## src/rtl/icache_dm.sv

```systemverilog
// Direct-mapped instruction cache: zero-latency hit lookup in front of a
// word-serial backing memory, with line refill over a req/ack handshake.
module icache_dm #(
   parameter int unsigned LINES = 16,
   parameter int unsigned WORDS = 4
) (
   input  logic        i_clk,
   input  logic        i_n_rst,
   input  logic        i_req_valid,
   input  logic [31:0] i_req_pc,
   input  logic        i_flush,
   output logic [31:0] o_instr,
   output logic        o_hit,
   output logic        o_stall,
   output logic        o_mem_req,
   output logic [31:0] o_mem_addr,
   input  logic        i_mem_ack,
   input  logic [31:0] i_mem_rdata,
   output logic [31:0] o_n_hit,
   output logic [31:0] o_n_miss
);

   localparam int unsigned WOFF_W  = $clog2(WORDS);
   localparam int unsigned IDX_W   = $clog2(LINES);
   localparam int unsigned LINE_W  = 30 - WOFF_W;       // line address width
   localparam int unsigned TAG_W   = LINE_W - IDX_W;
   localparam int unsigned TAG_LSB = 2 + WOFF_W + IDX_W;

   localparam logic [0:0] ST_IDLE   = 1'b0;
   localparam logic [0:0] ST_REFILL = 1'b1;

   logic [0:0]        r_state;
   logic [WOFF_W-1:0] r_beat;
   logic [LINE_W-1:0] r_base_hi;     // latched miss line address (index + tag)
   logic [LINES-1:0]  r_valid;
   logic              r_flush_pending;
   logic [31:0]       r_n_hit;
   logic [31:0]       r_n_miss;

   logic [TAG_W-1:0]  r_tag_arr [LINES];
   logic [31:0]       r_data    [LINES][WORDS];

   logic [WOFF_W-1:0] w_req_word;
   logic [IDX_W-1:0]  w_req_idx;
   logic [TAG_W-1:0]  w_req_tag;
   logic [IDX_W-1:0]  w_fill_idx;
   logic [TAG_W-1:0]  w_fill_tag;
   logic              w_idle;
   logic              w_refill;
   logic              w_hit;
   logic              w_miss_start;
   logic              w_beat_ack;
   logic              w_last_beat;
   logic              w_fill_done;
   logic              w_unused_pc;

   assign w_req_word  = i_req_pc[2 +: WOFF_W];
   assign w_req_idx   = i_req_pc[2 + WOFF_W +: IDX_W];
   assign w_req_tag   = i_req_pc[31:TAG_LSB];
   assign w_fill_idx  = r_base_hi[IDX_W-1:0];
   assign w_fill_tag  = r_base_hi[LINE_W-1:IDX_W];
   assign w_unused_pc = ^i_req_pc[1:0];

   assign w_idle       = (r_state == ST_IDLE);
   assign w_refill     = (r_state == ST_REFILL);
   assign w_hit        = w_idle & i_req_valid & r_valid[w_req_idx]
                         & (r_tag_arr[w_req_idx] == w_req_tag);
   // A flush suppresses the refill; the miss keeps stalling and retries.
   assign w_miss_start = w_idle & i_req_valid & ~w_hit & ~i_flush;
   assign w_beat_ack   = w_refill & i_mem_ack;
   assign w_last_beat  = (r_beat == WOFF_W'(WORDS - 1));
   assign w_fill_done  = w_beat_ack & w_last_beat;

   // Lookup and memory-side outputs
   always_comb begin
      o_hit      = w_hit;
      o_instr    = w_hit ? r_data[w_req_idx][w_req_word] : 32'h0;
      o_stall    = w_refill | (i_req_valid & ~w_hit);
      o_mem_req  = w_refill;
      o_mem_addr = w_refill ? {r_base_hi, r_beat, 2'b00} : 32'h0;
      o_n_hit    = r_n_hit;
      o_n_miss   = r_n_miss;
   end

   // Control state, valid bits and performance counters
   always_ff @(posedge i_clk or negedge i_n_rst) begin
      if (!i_n_rst) begin
         r_state         <= ST_IDLE;
         r_beat          <= '0;
         r_base_hi       <= '0;
         r_valid         <= '0;
         r_flush_pending <= 1'b0;
         r_n_hit         <= 32'h0;
         r_n_miss        <= 32'h0;
      end else begin
         r_n_hit <= r_n_hit + 32'(w_hit);
         if (i_flush) begin
            r_valid <= '0;
            if (w_refill && !w_fill_done) begin
               r_flush_pending <= 1'b1;
            end
         end
         if (w_miss_start) begin
            r_state   <= ST_REFILL;
            r_base_hi <= i_req_pc[31:2+WOFF_W];
            r_beat    <= '0;
            r_n_miss  <= r_n_miss + 32'h1;
         end
         if (w_beat_ack) begin
            r_beat <= r_beat + WOFF_W'(1);
         end
         if (w_fill_done) begin
            // A flush seen at any point during the refill leaves the line invalid.
            r_valid[w_fill_idx] <= ~(r_flush_pending | i_flush);
            r_flush_pending     <= 1'b0;
            r_state             <= ST_IDLE;
         end
      end
   end

   // Data and tag arrays are not reset; only the valid bits qualify them
   always_ff @(posedge i_clk) begin
      if (w_beat_ack) begin
         r_data[w_fill_idx][r_beat] <= i_mem_rdata;
      end
      if (w_fill_done) begin
         r_tag_arr[w_fill_idx] <= w_fill_tag;
      end
   end

endmodule

```

## config.mk

```make
export PLATFORM = asap7
export DESIGN_NAME = icache_dm
export DESIGN_NICKNAME = d
export VERILOG_FILES = /design/src/rtl/icache_dm.sv
export SDC_FILE = /design/constraint.sdc
export NUM_CORES = 2
export LEC_CHECK = 0
export BUFFER_PORTS_ARGS = -buffer_cell BUFx2_ASAP7_75t_R
export CORE_ASPECT_RATIO = 0.5
export CORE_MARGIN = 1
export CORE_UTILIZATION = 29
export CORNER = TC
export CTS_BUF_LIST = BUFx2_ASAP7_75t_R BUFx4_ASAP7_75t_R BUFx8_ASAP7_75t_R
export DETAILED_ROUTE_END_ITERATION = 8
export GPL_ROUTABILITY_DRIVEN = 0
export PLACE_DENSITY = 0.59
export SLEW_MARGIN = 15
export SYNTH_ARGS = -nofsm -noshare
export SYNTH_HDL_FRONTEND = slang
export SYNTH_SLANG_ARGS = --single-unit
export TNS_END_PERCENT = 10
```

## constraint.sdc

```tcl
# times in ps, capacitances in fF
create_clock -name i_clk -period 415 [get_ports i_clk]
set_input_delay 20.75 -clock i_clk [delete_from_list [all_inputs] [get_ports i_clk]]
set_output_delay 20.75 -clock i_clk [all_outputs]
set_load 10 [all_outputs]
```

Word level (Yosys, flattened, before mapping)

Memories as Yosys holds them, arrays and structs flattened.
Cells that the tools add are included.

Flip-flop bits (word level): 112
Bits in writable memories: 2432
Input bits: 69
Memories: 2

Memories:

| memory    | words | bits a word | read ports | clocked after Yosys merged registers in | wr ports | line | source |
|---|---|---|---|---|---|---|---|
| r_data    | 16    | 128         | 1          | 0                                       | 1        | 41   | `logic [31:0] r_data [LINES][WORDS];` |
| r_tag_arr | 16    | 24          | 1          | 0                                       | 1        | 40   | `logic [TAG_W-1:0] r_tag_arr [LINES];` |

$add $sub $neg: 3
$lt $le $gt $ge: 6
Equality and inequality tests: 2
Muxes and demuxes: 25
Bitwise gates (word level): 16
Reduce and logical (&&, ||, !) cells: 9

Operators with widths:

| cell                    | count |
|---|---|
| $mux W32                | 5 |
| $mux W128               | 1 |
| $bmux W32 S2            | 1 |
| $demux W32 S2           | 1 |
| $add A32 B1 Y32         | 1 |
| $add A32 B1 Y32 const B | 1 |
| $mux W16                | 2 |
| $eq A24 B24 Y1          | 1 |
| $bwmux W16              | 1 |
| $lt A4 B5 Y1 const B    | 2 |
| $mux W1                 | 10 |
| $and A1 B1 Y1           | 8 |
| $reduce_bool A2 Y1      | 4 |
| $ge A3 B3 Y1 const B    | 2 |
| $not A2 Y3              | 2 |
| $bmux W1 S4             | 1 |
| $demux W1 S4            | 1 |
| $ge A4 B1 Y1 const B    | 1 |
| $mux W2                 | 2 |
| $not A1 Y1              | 4 |
| $logic_and A1 B1 Y1     | 3 |
| $lt A3 B1 Y1 const B    | 1 |
| $add A2 B1 Y2 const B   | 1 |
| $eq A2 B2 Y1 const B    | 1 |
| other kinds (3)         | 4 |

Longest topological paths before layout

Depth after elaboration: 9
Gate-level depth with buffers: 15
Gate-level depth less buffers: 10

Worst setup path before layout

No wires, ideal clock.

Kind: in2out
From: input port i_req_pc[6]
To: output port o_instr[15]
Arrival time: 483.6 ps
Setup slack: -89.4 ps
Cell stages on the path: 13
Path buffers: 3
Cells stage by stage: BUFx4f -> INVx3 -> AND2x2 -> BUFx3 -> AO33x2 -> AOI211x1 -> AOI211x1 -> OR5x1 -> OR4x1 -> OR5x2 -> INVx2 -> BUFx3 -> AND3x1

Longest elaborated chain between the ends: 5

Ends and longest elaborated chain:

| item                                                                    | line | source |
|---|---|---|
| from (decl)                                                             | 10   | `input logic [31:0] i_req_pc,` |
| parallel branches: the longest is 3 deep, another holds $mem_v2 Z16 W24 | --   |  |
| $and A1 B1 Y1 *                                                         | 67   | `& (r_tag_arr[w_req_idx] == w_req_tag);` |
| via o_hit                                                               | 13   | `output logic o_hit,` |
| $mux W32 *                                                              | 77   | `o_instr = w_hit ? r_data[w_req_idx][w_req_word] : 32'h0;` |
| to (decl)                                                               | 12   | `output logic [31:0] o_instr,` |

Mark *: on every way through the listed nets, which the timed path passes. The select of a mux whose other input is x is not followed.

Worst setup path in the final report

From: memory r_tag_arr[7][22] (netlist bit)
To: output port o_instr[18]

Longest elaborated chain between the ends: 4

Ends and longest elaborated chain:

| item            | line |
|---|---|
| from (decl)     | 40 |
| $mem_v2 Z16 W24 | -- |
| $eq A24 B24 Y1  | 67 |
| $and A1 B1 Y1   | 67 |
| $mux W32        | 77 |

Every way passes these cells.

==> impl_metrics.tcl <==
set metrics [dict create \
    pin_count 200 \
    synthTopCellsByCount "AO21x1 (3349), DFFHQNx1 (2432), NOR2x1 (1921)" \
    drc 0 \
    final_area_um2 1920 \
    worstPathMaxFanout 21 \
    ys_warn_count 1 \
    start_util_pct 29.2 \
    maxSlewViolCount 28 \
    io_buffers 195 \
    m2Wirelength_um 19800 \
    finalSetupViolCount 128 \
    clkSlewWorstSetupHoldPaths_ps 15 \
    clock_latency_ps 137 \
    violations "slew limit, setup timing" \
    ys_ff_latch 2544 \
    syn_inst 13885 \
    drtIter0Drc 2882 \
    yosys.area.top_type_share_pct 40.6 \
    period_share_pct 161 \
    p_leak_nw 1840 \
    fmax_mhz 1500 \
    synth.distinct_cells 44 \
    route.m3.wl_um 24500 \
    rsz0062_at_grt "true" \
    instances_no_fill 15634 \
    power.density_nw_per_um2 15500 \
    cts_tree "done" \
    worstRegToRegCells 14 \
    async_flop_share_pct 4.40 \
    cts_root_buf "BUFx8" \
    post-route-min-period_ps 668 \
    hp-class "primary input to register" \
    cp-start-kind "register" \
    cts_made_buffers 303 \
    synth_flop_cell "DFFHQNx1" \
    dp.cells 14784 \
    drv_cap 0 \
    rows 202 \
    yosysTopAreaCell "DFFHQNx1" \
    tightest_slew_ps 343 \
    postRouteAntennaNets 0 \
    dr.pass1.iters 5 \
    yosysMostFrequentCell "AO21x1" \
    worstHoldStart "i_req_pc[23]" \
    n_fill_cell 26317 \
    route.m4.wl_um 5080 \
    hold_viol 0 \
    seq_area_um2 752 \
    cts_sinks 2544 \
    crit_type "register to output pin" \
    grt_pass1_vias 112485 \
    nets 14672 \
    yosys-top-cells-area "DFFHQNx1 (41%), AO21x1 (17%), NOR2x1 (9.6%)" \
    final_util_pct 32.0 \
    fp.dieH_um 56.9 \
    synth_area_per_cell_um2 0.126 \
    critPathArrivalTime_ps 647 \
    antenna_cells 0 \
    required_ps 394 \
    setup_slack_ps -253 \
    irDropWorstVdd_v 0.00618 \
    syn-cell-area_um2 1750 \
    whs_endpoint "r_base_hi[19]" \
    r2r_setup_slack_ps -107 \
    max_slew_margin_pct -7.30 \
    die_width_um 112 \
    drive_above_1_share_pct 28.4 \
    setup.worst_path.end_class "output pin" \
    cts_max_level 5 \
    timing.rr.end "r_base_hi[21]" \
    dp.final_hpwl_um 32900 \
    die_area_um2 6360 \
    core_area_um2 5980 \
    seq_area_frac_synth_pct 43.0 \
    cts_buffer_depth 4 \
    grt_pass1_wl_um 71900 \
    multi_input_area_um2 869 \
    timing.hold.worst_path_depth 8 \
    syn2layout_area_growth_pct 9.78 \
    status "complete, but fails checks" \
    vias_per_cell 8.25 \
    grt_max_degree 112 \
    worstReg2RegStart "r_tag_arr[7][22]" \
    vias 129007 \
    wl_um 50700 \
    clock_skew_ps 16.9 \
    grtUsageTotal_pct 9.18 \
    wire_per_inst_um 3.25 \
    grt-ovfl-total 0 \
    postPlaceCellArea_um2 1810 \
]
-- power breakdown --
| group | switching [W] | leakage (nW) | internal [W] |
|---|---|---|---|
| Combinational | 0.00392 | 1190 | 0.00537 |
| Sequential | 0.00205 | 553 | 0.0124 |
| Clock | 0.00272 | 98.3 | 0.00325 |
-- layer usage --
layer  global-route usage (%)  vias to the layer above  part of all wire, %
M1                          -                    47688                    -
M2                       22.0                    72591                   39
M3                       19.0                     7769                   48
M4                       1.93                      953                   10
M5                       1.60                        4                  2.6
M6                          0                        2               0.0039
M7                          0                        -                    0
-- state kept, by name (all words and copies together) (netlist names) --
signal / flops
o_mem_req: 1
o_n_hit: 32
o_n_miss: 32
r_base_hi: 28
r_beat: 2
r_data: 2048
r_flush_pending: 1
r_tag_arr: 384
r_valid: 16
-- layout make-up --
cell class | instances | share of cell area (%)
clock inverter | 55 | 0.236
tap | 812 | 1.23
inverter | 574 | 1.33
clock buffer | 469 | 3.72
timing repair buffer | 1682 | 8.70
sequential | 2544 | 39.2
multi-input combinational | 9384 | 45.3
tie | 114 | 0.260
-- how the worst max path moves through the flow --
stage / startpoint / to / slack [ps] / depth (start not counted)
6_report: r_tag_arr[7][22] / o_instr[18] / -253 / 13
3_5_place_dp: i_req_pc[4] / o_instr[18] / -168 / 15
2_1_floorplan: r_tag_arr[6][22] / o_instr[11] / -48 / 10
5_1_grt: r_tag_arr[7][22] / o_instr[17] / -277 / 13
4_1_cts: r_tag_arr[2][13] / o_instr[7] / -265 / 13
3_3_place_gp: i_req_pc[4] / o_instr[17] / -167 / 15
-- layout by cell type, fill, tap and decap left out, drive strengths merged, types with 56 or more instances in the layout --
master	synthesis	layout
AOI21	289	289
OR3	245	245
BUF	1381	2151
AND3	462	462
DFFASRHQN	112	112
INV	574	627
OR2	56	56
AND2	961	961
TIEHI	1	112
DFFHQN	2432	2432
OA21	314	314
XNOR2	64	64
NAND2	824	824
AO21	3349	3349
NOR2	1921	1921
OR4	60	60
OAI21	109	109
OA211	546	546
-- cells by family (layout without fill, tap and decap cells) --
| group | Yosys count | in the layout | synth area share, % |
|---|---|---|---|
| other | 2 | 114 | 0.00501 |
| AO/OA/AOI/OAI | 4720 | 4720 | 25.9 |
| buffers and inverters | 1955 | 2780 | 7.25 |
| AND/OR/NAND/NOR | 4598 | 4598 | 23.2 |
| flip-flops | 2544 | 2544 | 43.0 |
| XOR/XNOR | 66 | 66 | 0.609 |
-- timing repair --
action	CTS	global route
setup buffers	1	0
hold buffers	324	0
endpoints found under the hold margin	2063	0
pin swaps	42	14
endpoints found under the setup margin	157	141
gates resized for setup	107	5
-- critical path: stages, from the launching register on --
cell	delay (ps)
DFFHQNx1	57
NAND2x1	10
OA211x2	36
OR4x1	38
OA211x2	40
XOR2x2	29
OR4x1	49
OR4x1	40
OR5x2	59
BUFx6f	28
INVx5	11
BUFx12f	20
OA211x2	38
BUFx6f	23
-- per-stage QoR --
step	total power, W	worst slack [ps]	TNS (ps)	hold slack [ps]
floorplan	0.0221	-48.1	-2570	-0.413
global placement	0.0237	-167	-15706	42.5
detailed placement	0.0238	-168	-15988	43.4
CTS	0.0297	-265	-13911	0.0869
global route	0.0305	-277	-15692	7.73
finish	0.0297	-253	-14384	23.6
Note: power is estimated with default switching activity, not from simulation.
